[src/rtl/dcm_spi_pkg.sv]
// Shared definitions for the dcmctrl SPI initiator.
// Optional abort input is enabled by defining DCM_SPI_MASTER_ABORT_EN.
package dcm_spi_pkg;

    // Bits per SPI byte, shifted MSB first
    localparam int SPI_BITS = 8;

    // Command byte fields understood by the dcmctrl SPI slave
    localparam logic [7:0] CMD_WRITE  = 8'h80;
    localparam logic [7:0] CMD_CH_SEL = 8'h40;

    // Transaction sequencer states
    typedef enum logic [2:0] {
        ST_IDLE  = 3'd0,
        ST_SETUP = 3'd1,
        ST_LOW   = 3'd2,
        ST_HIGH  = 3'd3,
        ST_NEXT  = 3'd4,
        ST_HOLD  = 3'd5
    } spi_state_e;

    // Largest of three timing parameters, used to size the shared timer
    function automatic int max3(input int a, input int b, input int c);
        int m;
        m = (a > b) ? a : b;
        m = (m > c) ? m : c;
        return m;
    endfunction

endpackage

[src/rtl/dcm_spi_tick.sv]
// Loadable down-counter with a terminal-count flag. The count parks at
// zero rather than wrapping, so done_o stays high until the next load.
module dcm_spi_tick #(
    parameter int W = 4
) (
    input  logic         clk,
    input  logic         reset,
    input  logic         load_i,
    input  logic [W-1:0] load_val_i,
    output logic         done_o
);

    logic [W-1:0] cnt_q;
    logic [W-1:0] cnt_d;

    // Next count: reload wins, otherwise count down and stop at zero
    always_comb begin
        cnt_d = cnt_q;
        if (load_i) begin
            cnt_d = load_val_i;
        end else if (cnt_q != '0) begin
            cnt_d = cnt_q - 1'b1;
        end
    end

    // Counter register
    always_ff @(posedge clk or negedge reset) begin
        if (!reset) begin
            cnt_q <= '0;
        end else begin
            cnt_q <= cnt_d;
        end
    end

    assign done_o = (cnt_q == '0);

endmodule

[src/rtl/dcm_spi_master.sv]
// SPI mode-3 initiator for the dcmctrl slave port. A byte stream arriving
// on tx_* is framed as one slave-select transaction; every MISO byte is
// returned on a one-cycle rx_valid strobe.
// Optional: define DCM_SPI_MASTER_ABORT_EN to add the abort input.
//
// Handshake: a byte moves on any clk edge where tx_valid && tx_ready; the
// producer must hold tx_data/tx_last stable while tx_valid is high and not
// yet accepted. tx_ready is only high in IDLE and in NEXT before a byte has
// been taken for the inter-byte gap.
module dcm_spi_master
    import dcm_spi_pkg::*;
#(
    parameter int CLK_DIV  = 5,
    parameter int SS_SETUP = 5,
    parameter int SS_HOLD  = 10
) (
    input  logic       clk,
    input  logic       reset,
    input  logic [7:0] tx_data,
    input  logic       tx_last,
    input  logic       tx_valid,
    output logic       tx_ready,
    output logic [7:0] rx_data,
    output logic       rx_valid,
    output logic       busy,
    output logic       spi_ss,
    output logic       spi_clk,
    output logic       spi_mosi,
    input  logic       spi_miso,
`ifdef DCM_SPI_MASTER_ABORT_EN
    input  logic       abort,
`endif
    output logic [2:0] dbg_state
);

    localparam int CW = $clog2(max3(CLK_DIV, SS_SETUP, SS_HOLD) + 1);
    localparam int BW = $clog2(SPI_BITS);

    // Timer reload values: a state entered with value N-1 lasts N cycles
    localparam logic [CW-1:0] DIV_LD   = CW'(CLK_DIV - 1);
    localparam logic [CW-1:0] SETUP_LD = CW'(SS_SETUP - 1);
    localparam logic [CW-1:0] HOLD_LD  = CW'(SS_HOLD - 1);

    spi_state_e     state_q;
    logic [7:0]     tx_shift_q;
    logic [7:0]     rx_shift_q;
    logic [BW-1:0]  bit_idx_q;
    logic           last_q;
    logic           gap_q;
    logic           ss_q;
    logic           sclk_q;
    logic           mosi_q;
    logic [7:0]     rx_data_q;
    logic           rx_valid_q;
    logic           busy_q;

    logic           abort_hit;
    logic           accept;
    logic           tick_load;
    logic [CW-1:0]  tick_val;
    logic           tick_done;

`ifdef DCM_SPI_MASTER_ABORT_EN
    assign abort_hit = abort && (state_q != ST_IDLE) && (state_q != ST_HOLD);
`else
    assign abort_hit = 1'b0;
`endif

    // Ready is gated by reset so nothing is offered while reset is asserted
    assign tx_ready = reset && !abort_hit &&
                      ((state_q == ST_IDLE) || ((state_q == ST_NEXT) && !gap_q));
    assign accept   = tx_valid && tx_ready;

    // Timer reload decode: reload on every edge that enters a timed state
    always_comb begin
        tick_load = 1'b0;
        tick_val  = '0;
        if (abort_hit) begin
            tick_load = 1'b1;
            tick_val  = HOLD_LD;
        end else begin
            case (state_q)
                ST_IDLE: begin
                    if (accept) begin
                        tick_load = 1'b1;
                        tick_val  = SETUP_LD;
                    end
                end
                ST_SETUP, ST_LOW: begin
                    if (tick_done) begin
                        tick_load = 1'b1;
                        tick_val  = DIV_LD;
                    end
                end
                ST_HIGH: begin
                    if (tick_done) begin
                        tick_load = 1'b1;
                        // NEXT is untimed until a byte arrives, so only the
                        // final byte of a transaction needs the hold value
                        tick_val  = ((bit_idx_q == '0) && last_q) ? HOLD_LD : DIV_LD;
                    end
                end
                ST_NEXT: begin
                    if (!gap_q) begin
                        if (accept) begin
                            tick_load = 1'b1;
                            tick_val  = DIV_LD;
                        end
                    end else if (tick_done) begin
                        tick_load = 1'b1;
                        tick_val  = DIV_LD;
                    end
                end
                default: begin
                end
            endcase
        end
    end

    dcm_spi_tick #(
        .W (CW)
    ) u_tick (
        .clk        (clk),
        .reset      (reset),
        .load_i     (tick_load),
        .load_val_i (tick_val),
        .done_o     (tick_done)
    );

    // Transaction sequencer with registered SPI pins and rx strobe
    always_ff @(posedge clk or negedge reset) begin
        if (!reset) begin
            state_q    <= ST_IDLE;
            tx_shift_q <= '0;
            rx_shift_q <= '0;
            bit_idx_q  <= '0;
            last_q     <= 1'b0;
            gap_q      <= 1'b0;
            ss_q       <= 1'b1;
            sclk_q     <= 1'b1;
            mosi_q     <= 1'b0;
            rx_data_q  <= '0;
            rx_valid_q <= 1'b0;
            busy_q     <= 1'b0;
        end else begin
            rx_valid_q <= 1'b0;
            if (abort_hit) begin
                // Partial byte is dropped; hold timing still applies
                state_q <= ST_HOLD;
                ss_q    <= 1'b1;
                sclk_q  <= 1'b1;
                gap_q   <= 1'b0;
            end else begin
                case (state_q)
                    ST_IDLE: begin
                        if (accept) begin
                            tx_shift_q <= tx_data;
                            last_q     <= tx_last;
                            ss_q       <= 1'b0;
                            busy_q     <= 1'b1;
                            state_q    <= ST_SETUP;
                        end
                    end
                    ST_SETUP: begin
                        if (tick_done) begin
                            sclk_q    <= 1'b0;
                            mosi_q    <= tx_shift_q[7];
                            bit_idx_q <= BW'(SPI_BITS - 1);
                            state_q   <= ST_LOW;
                        end
                    end
                    ST_LOW: begin
                        if (tick_done) begin
                            sclk_q     <= 1'b1;
                            rx_shift_q <= {rx_shift_q[6:0], spi_miso};
                            state_q    <= ST_HIGH;
                        end
                    end
                    ST_HIGH: begin
                        if (tick_done) begin
                            if (bit_idx_q != '0) begin
                                bit_idx_q  <= bit_idx_q - 1'b1;
                                tx_shift_q <= {tx_shift_q[6:0], 1'b0};
                                sclk_q     <= 1'b0;
                                mosi_q     <= tx_shift_q[6];
                                state_q    <= ST_LOW;
                            end else begin
                                rx_data_q  <= rx_shift_q;
                                rx_valid_q <= 1'b1;
                                if (last_q) begin
                                    ss_q    <= 1'b1;
                                    state_q <= ST_HOLD;
                                end else begin
                                    state_q <= ST_NEXT;
                                end
                            end
                        end
                    end
                    ST_NEXT: begin
                        if (!gap_q) begin
                            if (accept) begin
                                tx_shift_q <= tx_data;
                                last_q     <= tx_last;
                                gap_q      <= 1'b1;
                            end
                        end else if (tick_done) begin
                            gap_q     <= 1'b0;
                            sclk_q    <= 1'b0;
                            mosi_q    <= tx_shift_q[7];
                            bit_idx_q <= BW'(SPI_BITS - 1);
                            state_q   <= ST_LOW;
                        end
                    end
                    ST_HOLD: begin
                        if (tick_done) begin
                            busy_q  <= 1'b0;
                            state_q <= ST_IDLE;
                        end
                    end
                    default: begin
                        state_q <= ST_IDLE;
                    end
                endcase
            end
        end
    end

    assign spi_ss    = ss_q;
    assign spi_clk   = sclk_q;
    assign spi_mosi  = mosi_q;
    assign rx_data   = rx_data_q;
    assign rx_valid  = rx_valid_q;
    assign busy      = busy_q;
    assign dbg_state = state_q;

endmodule

[config.mk]
export PLATFORM = ihp-sg13g2
export DESIGN_NAME = dcm_spi_master
export DESIGN_NICKNAME = d
export VERILOG_FILES = /design/src/rtl/dcm_spi_pkg.sv /design/src/rtl/dcm_spi_tick.sv /design/src/rtl/dcm_spi_master.sv
export SDC_FILE = /design/constraint.sdc
export NUM_CORES = 1
export LEC_CHECK = 0
export BUFFER_PORTS_ARGS = -buffer_cell sg13g2_buf_2
export CAP_MARGIN = 20
export CORE_MARGIN = 25
export CORE_UTILIZATION = 30
export DETAILED_ROUTE_END_ITERATION = 7
export PLACE_DENSITY_LB_ADDON = 0.08
export SYNTH_ARGS = -nofsm -noshare
export SYNTH_HDL_FRONTEND = slang
export SYNTH_SLANG_ARGS = --single-unit
[constraint.sdc]
create_clock -name clk -period 1.8 [get_ports clk]
set_clock_uncertainty 0.2 [all_clocks]
set_input_delay 0.27 -clock clk [delete_from_list [all_inputs] [get_ports clk]]
set_output_delay 0.27 -clock clk [all_outputs]
set_load 0.1 [all_outputs]
==> impl_metrics.yaml, run 1 <==
floorplanning:
  rows: 28
  design.die.area_mm2: 0.0248
  design.core.area_mm2: 0.0113
  die_y_um: 157
  die_w_um: 157
  num_io_pins: 30
  start_util_pct: 30.7
  num_tap_cells: 0
setup_path:
  cp_slowest_cell: "dfrbpq_1"
  crit_fanout: 8
  required_ns: 1.71
  worstSetupPathType: "flip-flop to flip-flop"
  path_cells: "buf_1 > nor2b_1 > and3_1 > nand2_2 > inv_4 > mux2_1"
  startpoint_type: "flip-flop"
  crit_path_end_kind: "flip-flop"
  cpPeakStageDelay_ns: 0.25
  cp.arrival_ns: 1.49
global_route:
  gr-total-overflow: 0
  grt_pass1_vias: 1491
  grt_pass1_wl_mm: 9.94
  antenna_found_initial: 0
  grt_max_degree: 9
  track_usage_pct: 3.78
worst_hold_path:
  hold_path.class: "primary input to flip-flop"
timing:
  finalSetupViolations: 0
  fin_crit_sh_pct: 88.0
  setup-tns-final_ns: 0
  slew_headroom_pct: 88.2
  drv_fanout: 0
  final-max-slew-violation-count: 0
  fmax_mhz: 631
  rsz0062_at_grt: "false"
  layout_min_cycle_time_ns: 1.58
  final-hold-violation-count: 0
  tightest_slew_ns: 0.295
status:
  status: "complete, no violations"
clock_tree:
  cts_buffer_depth: 2
  cts_buffers: 9
  cts_resized: 0
  htree_levels: 3
  cts_sinks: 41
  clock-root-buffer: "buf_4"
  clkTransAtPathRegs_ns: 0.04
  clock_latency_ns: 0.22
  cts_tree: "built"
routing:
  drt-metal2-wl_mm: 3.29
  drc: 0
  wl_metal3_mm: 2.91
  dr.first_iter.drc_count: 76
  via_count: 1361
  vias_per_cell: 6.08
  ant_nets: 0
  wl_metal4_um: 95
  wl_per_cell_um: 28.1
  wirelength_mm: 6.30
  drtPass1Iterations: 4
place:
  place_inst: 207
  numPortBuffers: 29
  dp_hpwl_mm: 4.83
  post_dp_cell_area_mm2: 0.00382
  gp_congestion: 0.499
cells_and_area:
  antennaDiodeCount: 0
  fin_util_pct: 35.5
  area_delta_synth_final_pct: 15.6
  stdcell_area_mm2: 0.00400
  fin_nets: 232
  stdcell_count: 224
  final_layout_size_suffix_gt1_share_pct: 19.6
pwr:
  p_total_mw: 3.03
  p_int_mw: 2.15
  ir_drop_uv: 4400
  combPwrFrac_pct: 29.6
  p_clk_share_pct: 13.4
  switching_share_pct: 29.1
  p_leak_nw: 472
  switchingPower_uw: 882
  p_per_area_mw_per_mm2: 758
  sequentialPowerShare_pct: 57.0
synth:
  yosysSeqAreaShare_pct: 58.0
  yosys-top-cells-area: "dfrbpq_1 (58%), mux2_1 (17%), o21ai_1 (3.7%)"
  syn_nets: 179
  yosysWarnings: 1
  synth-seq-cells: 41
  syn_area_per_cell_um2: 20.9
  yosysTopAreaCell: "dfrbpq_1"
  syn_inst: 166
  synth_ff_type: "dfrbpq_1"
  synth_top_area_share_pct: 58.0
  syn_area_mm2: 0.00346
  yosysUniqueCellTypes: 30
flow_run:
  max_cap_violations: 0
-- flip-flops by register name, summed over array words and instances (netlist names) --
register	count
gap_q	1
spi_clk	1
dbg_state	3
u_tick.cnt_q	4
busy	1
last_q	1
tx_shift_q	8
bit_idx_q	3
rx_valid	1
spi_mosi	1
spi_ss	1
rx_data	8
rx_shift_q	8
-- layout make-up --
type                    instances  area (um^2)
fillers                       731         7280
flip-flops and latches         41         2010
clock buffers                   9          131
multi-input cells             110         1350
repair buffers                 47          419
clock inverters                 7         38.1
inverters                      10         59.9
-- per-stage QoR --
stage | setup slack, ns | hold slack (ns)
after floorplan | 0.113 | 0.0717
after global placement | 0.228 | 0.0872
after detailed placement | 0.234 | 0.0951
after CTS | 0.215 | 0.0107
after global routing | 0.113 | 0.0230
final | 0.215 | 0.0430
-- cells by family (layout without fill, tap and decap cells) --
logic type             count (synthesis)  count (layout)  synth area share, %
DFF                                   41              41                 58.0
buffers and inverters                 15              73                 3.09
and+or+nand+nor                       49              49                 13.3
AOI/OAI and AO/OA                     28              28                 8.28
muxes                                 33              33                 17.3
-- cell usage after synthesis, drive strengths merged (3+ instances only) --
library cell	number
dfrbpq	41
mux2	33
o21ai	14
nand2	12
inv	10
a21oi	7
nor2	6
buf	5
nand3	5
nor3	5
nor2b	4
nor4	4
a221oi	3
and2	3
-- path summary, 6_finish.rpt --
path,start,endpoint,slack [ns],depth (start not counted)
max in group asynchronous,reset,rx_shift_q[4],0.62,4
worst max register to register,dbg_state[0],rx_data[0],0.22,6
worst max-delay path,dbg_state[0],rx_data[0],0.22,6
worst min-delay path,tx_last,last_q,0.04,2
worst min register to register,u_tick.cnt_q[0],u_tick.cnt_q[0],0.11,1
min in group asynchronous,reset,spi_ss,0.24,2
-- worst max-delay path, delay by kind of cell, from the launching register on --
kind	cells	cell delay, ns
DFF	1	0.25
buffers and inverters	2	0.30
muxes	1	0.18
and+or+nand+nor	3	0.53
-- power groups by stage --
stage	Clock, mW	Combinational [mW]	Sequential (mW)
after CTS	0.423	0.906	1.73
after global placement	0	0.901	1.74
after floorplan	0	0.586	1.84
final	0.408	0.897	1.73
after detailed placement	0	0.905	1.75
after global routing	0.465	0.981	1.76
-- routing by layer --
layer   vias to the layer above  share of wire, %  global-route usage [%]
Metal3                       15                46                    6.17
Metal2                      612                52                    9.28
Metal5                        -                 0                       0
Metal1                      734                 -                       -
Metal4                        0               1.5                       0
-- layout by cell type, fill, tap and decap left out, drive strengths merged, types with 4 or more instances in the layout --
cell type   n
nor2        6
a21oi       7
o21ai      14
nand2      12
nor4        4
nor3        5
nor2b       4
buf        55
mux2       33
inv        17
nand3       5
dfrbpq     41
-- what timing repair did --
item	4_1_cts	5_1_grt
endpoints found under the setup margin	0	0
hold buffers	0	1
setup buffers	0	0
hold endpoints to repair	0	1
(Power assumes the default switching activity.)
==> run 2, diff against run 1 <==
--- a/config.mk
+++ b/config.mk
@@ -5,6 +5,7 @@
 export SDC_FILE = /design/constraint.sdc
 export NUM_CORES = 1
 export LEC_CHECK = 0
+export ABC_AREA = 1
 export BUFFER_PORTS_ARGS = -buffer_cell sg13g2_buf_2
 export CAP_MARGIN = 20
 export CORE_MARGIN = 25
==> run 2 against run 1 <==
Effect of this change:
- setup slack improved by 0.11 ns
- sequential share of layout area decreased by 1.1 points
- count of clock-buffer cells in the layout unchanged
- critical path depth decreased by 1
- cell area increased by 2.6%
- non-clock buffer count decreased by 3
- synthesized cell count increased by 42%
- via count increased by 17%
- combinational power decreased by 95%
- clock power increased by 3%
- power decreased by 45%
- critical endpoint is now rx_data[5]
==> impl_metrics.yaml, run 2 <==
clock_tree:
  clock_latency_ns: 0.24
  cts_buffers: 9
  clkTransAtPathRegs_ns: 0.04
  cts_setup_buffers: 0
  hold_buffers: 1
  cts_buffer_depth: 2
  cts_tree: "built"
  clock-root-buffer: "buf_4"
  cts_resized: 0
  htree_levels: 3
  cts_sinks: 41
place:
  dp_hpwl_mm: 5.14
  gp_congestion: 0.464
  place_ws_ns: 0.312
  numPortBuffers: 29
synth:
  yosysUniqueCellTypes: 19
  yosysTopAreaCell: "dfrbpq_1"
  synth_most_common_cell: "nand2_1"
  syn_nets: 249
  syn_area_per_cell_um2: 15.3
  yosysWarnings: 1
  synth-simple-area-share_pct: 24.5
  synth_mux_area_share_pct: 0.502
  syn_inst: 236
  synth_ff_type: "dfrbpq_1"
  synth_common_cells: "nand2_1 (47), dfrbpq_1 (41), inv_1 (33)"
  yosysSeqAreaShare_pct: 55.6
  yosys-top-cells-area: "dfrbpq_1 (56%), nand2_1 (9.4%), o21ai_1 (6.0%)"
  synth_top_area_share_pct: 55.6
  synth-seq-cells: 41
  synth-compound-area-share_pct: 11.7
  synth_comb_area_leader: "simple AND/OR/NAND/NOR gates"
  synth_xor_area_share_pct: 0
  syn_area_mm2: 0.00361
routing:
  drc: 0
  via_count: 1596
  vias_per_cell: 5.50
  drtPass1Iterations: 4
  wirelength_mm: 6.62
  dr.first_iter.drc_count: 62
  wl_per_cell_um: 22.8
  ant_nets: 0
floorplanning:
  num_tap_cells: 0
  die_w_um: 160
  die_y_um: 160
  rows: 28
  design.core.area_mm2: 0.0115
  start_util_pct: 31.3
  num_io_pins: 30
  design.die.area_mm2: 0.0255
setup_path:
  crit_fanout: 7
  critical_path.most_common_cell: "nor2_2"
  startpoint_type: "flip-flop"
  worstSetupPathType: "flip-flop to flip-flop"
  path_cells: "nor2_2 > nand3_1 > nor2_2 > buf_1 > mux2_1"
  cpPeakStageDelay_ns: 0.30
  crit_path_end_kind: "flip-flop"
  cp.arrival_ns: 1.39
  cp_slowest_cell: "nand3_1"
  required_ns: 1.72
timing:
  fmax_mhz: 678
  tightest_slew_ns: 0.321
  setup-tns-final_ns: 0
  rsz0062_at_grt: "false"
  drv_fanout: 0
  fin_ws_ns: 0.326
  fin_crit_sh_pct: 81.9
  finalSetupViolations: 0
  slew_headroom_pct: 87.2
  final-max-slew-violation-count: 0
  final-hold-violation-count: 0
  layout_min_cycle_time_ns: 1.47
pwr:
  p_total_mw: 1.67
  switching_share_pct: 15.2
  p_clk_share_pct: 25.1
  p_per_area_mw_per_mm2: 408
  p_leak_nw: 477
  combPwrFrac_pct: 2.7
  p_int_mw: 1.42
  switchingPower_uw: 255
  ir_drop_uv: 4520
  sequentialPowerShare_pct: 72.2
cells_and_area:
  final_layout_size_suffix_gt1_share_pct: 18.6
  area_delta_synth_final_pct: 13.7
  layout_commonest_cell: "nand2_1"
  nFillCells: 773
  seq_area_mm2: 0.00201
  multiInputGateArea_mm2: 0.00133
  antennaDiodeCount: 0
  most-common-layout-cells: "nand2_1 (47), inv_1 (40), dfrbpq_1 (38)"
  fin_nets: 298
global_route:
  grt_pass1_wl_mm: 10.6
  grt_max_degree: 9
  track_usage_pct: 3.78
  grt_pass1_vias: 1662
  antenna_found_initial: 0
  gr-total-overflow: 0
worst_hold_path:
  hold_path.class: "primary input to flip-flop"
flow_run:
  max_cap_violations: 0
status:
  status: "complete, no violations"
[run 2: cell types whose count changed in the layout (fill, tap and decap cells not counted), moves of 10 or more]
cell and delta:
nor2_1 +23, mux2_1 -32, a21oi_1 +13, o21ai_1 +10
nand2_1 +36, inv_1 +24
[run 2: stage by stage]
step / hold WS, ns / area [um^2] / util, % / cells
global placement: 0.0731 / 3920 / 34.0 / 273
CTS: 0.0179 / 4110 / 35.6 / 290
finish: 0.0182 / 4110 / 35.6 / 290
floorplan: 0.0660 / 3620 / - / 236
global route: 0.0128 / 4110 / 35.6 / 290
detailed placement: 0.0763 / 3920 / 34.0 / 273
[run 2: layer usage]
layer	global-route usage (%)	vias to the layer above	wire length [um]
Metal1	-	891	-
Metal2	8.78	693	3450
Metal3	6.57	12	3090
Metal4	0	0	76
Metal5	0	-	0
[run 2: final timing paths]
check / startpoint / to / slack [ns] / depth (start not counted)
min reg2reg: spi_mosi / spi_mosi / 0.09 / 2
max: u_tick.cnt_q[0] / rx_data[5] / 0.33 / 5
min in group asynchronous: reset / gap_q / 0.08 / 1
max in group asynchronous: reset / u_tick.cnt_q[2] / 0.76 / 3
max reg2reg: u_tick.cnt_q[0] / rx_data[5] / 0.33 / 5
min: tx_last / last_q / 0.02 / 3
[run 2: critical path: cells and delay by family (launching register included)]
| family | cells | cell delay [ns] |
|---|---|---|
| AND/OR/NAND/NOR | 3 | 0.63 |
| multiplexers | 1 | 0.17 |
| buffers and inverters | 1 | 0.16 |
| flip-flops | 1 | 0.21 |
[run 2: power by group through the flow]
stage                     Sequential (mW)  Clock (mW)  Combinational (mW)
after floorplan                      1.23           0              0.0121
after global placement               1.22           0              0.0459
after detailed placement             1.22           0              0.0451
after CTS                            1.21       0.435              0.0465
after global routing                 1.21       0.473              0.0512
final                                1.21       0.420              0.0451
[run 2: cells by family (layout without fill, tap and decap cells)]
| family | Yosys count | in the layout |
|---|---|---|
| AO/OA/AOI/OAI | 46 | 46 |
| multiplexers | 1 | 1 |
| AND/OR/NAND/NOR | 109 | 109 |
| buffers and inverters | 39 | 93 |
| flip-flops | 41 | 41 |
[run 2: final cells by class]
type / instances / share of cell area, %
multi-input combinational: 156 / 32.3
sequential: 41 / 49.0
clock buffer: 9 / 3.18
clock inverter: 7 / 0.928
inverter: 33 / 4.37
timing repair buffer: 44 / 10.2
==> run 3, diff against run 2 <==
--- a/config.mk
+++ b/config.mk
@@ -5,7 +5,7 @@
 export SDC_FILE = /design/constraint.sdc
 export NUM_CORES = 1
 export LEC_CHECK = 0
-export ABC_AREA = 1
+export ABC_AREA = 0
 export BUFFER_PORTS_ARGS = -buffer_cell sg13g2_buf_2
 export CAP_MARGIN = 20
 export CORE_MARGIN = 25
==> constraint.sdc (replaced) <==
create_clock -name clk -period 1.4 [get_ports clk]
set_clock_uncertainty 0.2 [all_clocks]
set_input_delay 0.21 -clock clk [delete_from_list [all_inputs] [get_ports clk]]
set_output_delay 0.21 -clock clk [all_outputs]
set_load 0.1 [all_outputs]
==> run 3 against run 2 <==
Effect of this change:
- combinational power rose to 29 times the previous value
- routed wire length up 1.0%
- critical path depth unchanged
- register-to-register slack worse by 0.27 ns
- die area is 2.9% lower
- critical path type unchanged
- highest routed layer unchanged
==> impl_metrics.yaml, run 3 (synthesis gave the netlist of run 1 again) <==
timing:
  final-hold-violation-count: 0
  hold_slack_ns: 0.0582
  finalSetupViolations: 0
  drv_fanout: 0
  layout_min_cycle_time_ns: 1.35
  setup-tns-final_ns: 0
  slew_headroom_pct: 89.1
  final-max-slew-violation-count: 0
  tightest_slew_ns: 0.274
  fin_ws_ns: 0.0545
  fmax_mhz: 743
  fin_crit_sh_pct: 96.1
setup_path:
  cp.arrival_ns: 1.26
  crit_path_end_kind: "flip-flop"
  cp_slowest_cell: "or4_1"
  cpPeakStageDelay_ns: 0.28
  path_cells: "or4_1 > nor4_2 > buf_1 > buf_8 > mux2_1"
  worstSetupPathType: "flip-flop to flip-flop"
  startpoint_type: "flip-flop"
  required_ns: 1.31
  crit_fanout: 8
routing:
  dr.first_iter.drc_count: 73
  via_count: 1476
  wirelength_mm: 6.69
  wl_per_cell_um: 27.2
  drtPass1Iterations: 4
  vias_per_cell: 6.00
  ant_nets: 0
  drc: 0
flow_run:
  max_cap_violations: 0
pwr:
  sequentialPowerShare_pct: 54.5
  p_int_mw: 2.88
  p_leak_nw: 462
  p_per_area_mw_per_mm2: 958
  ir_drop_uv: 9550
  p_total_mw: 4.08
  p_clk_share_pct: 13.0
  switching_share_pct: 29.3
  switchingPower_mw: 1.19
  combPwrFrac_pct: 32.5
cells_and_area:
  stdcell_area_mm2: 0.00426
  layout_commonest_cell: "dfrbpq_1"
  most-common-layout-cells: "dfrbpq_1 (37), mux2_1 (33), buf_1 (32)"
  area_delta_synth_final_pct: 23.0
  stdcell_count: 246
  fin_util_pct: 37.7
  antennaDiodeCount: 0
  fin_nets: 254
  final_layout_size_suffix_gt1_share_pct: 22.0
floorplanning:
  num_io_pins: 30
  die_w_um: 157
  num_tap_cells: 0
  die_y_um: 157
  design.die.area_mm2: 0.0248
  design.core.area_mm2: 0.0113
  start_util_pct: 30.7
  rows: 28
clock_tree:
  cts_buffers: 9
  htree_levels: 3
  cts_tree: "built"
  clkTransAtPathRegs_ns: 0.05
  clock_latency_ns: 0.23
  cts_sinks: 41
  clock-root-buffer: "buf_4"
  cts_buffer_depth: 2
place:
  gp_congestion: 0.497
  place_ws_ns: 0.0150
  place_inst: 222
  numPortBuffers: 29
  dp_hpwl_mm: 5.24
  post_dp_cell_area_mm2: 0.00397
global_route:
  grt_max_degree: 9
  track_usage_pct: 3.93
  grt_pass1_wl_mm: 10.5
  gr-total-overflow: 0
  antenna_found_initial: 0
  grt_pass1_vias: 1588
status:
  status: "complete, no violations"
worst_hold_path:
  hold_path.class: "primary input to flip-flop"
==> run 3: cell types whose count changed in the layout (fill, tap and decap cells not counted), moves of 4 or more <==
cell	delta
inv_1	-24
nor2_1	-23
buf_1	+18
nand3_1	-7
mux2_1	+32
a21oi_1	-13
nand2_1	-36
nor2_2	-4
nand2_2	-6
o21ai_1	-10
==> run 3: layer usage <==
metal	track usage [%]	routed length, um	share of wire (%)
Metal4	0	101	1.5
Metal3	6.27	3010	45
Metal2	9.84	3570	53
Metal5	0	0	0
==> run 3: path summary, 6_finish.rpt <==
kind	start	end	slack (ns)	depth (start not counted)
setup / recovery	u_tick.cnt_q[1]	rx_shift_q[1]	0.05	5
hold / removal	tx_data[1]	tx_shift_q[1]	0.06	4
setup reg to reg	u_tick.cnt_q[1]	rx_shift_q[1]	0.05	5
hold reg to reg	spi_clk	spi_clk	0.10	2
max in group asynchronous	reset	rx_shift_q[4]	0.37	4
min in group asynchronous	reset	busy	0.13	2
==> run 3: worst max-delay path, delay by kind of cell, from the launching register on <==
kind          cells  cell delay (ns)
buf+inv           2             0.24
flops             1             0.21
mux               1             0.16
simple gates      2             0.42
==> run 3: repair_timing <==
action,4_1_cts,5_1_grt
setup endpoints to repair,1,17
hold buffers,3,0
pin swaps,0,2
endpoints found under the hold margin,3,0
resized for setup,1,3
setup buffers,0,6
==> run 3: layout make-up <==
class | count | area (um^2)
Fill cell | 712 | 7020
Sequential cell | 41 | 2020
Multi-Input combinational cell | 110 | 1360
Timing Repair Buffer | 69 | 655
Clock buffer | 9 | 131
Inverter | 10 | 59.9
Clock inverter | 7 | 38.1
==> run 3: power by group through the flow <==
stage          Combinational [mW]  Sequential, mW  Clock (mW)
2_1_floorplan               0.771            2.37           0
3_3_place_gp                 1.26            2.23           0
3_5_place_dp                 1.27            2.24           0
4_1_cts                      1.28            2.22       0.554
5_1_grt                      1.44            2.26       0.606
6_report                     1.33            2.22       0.529
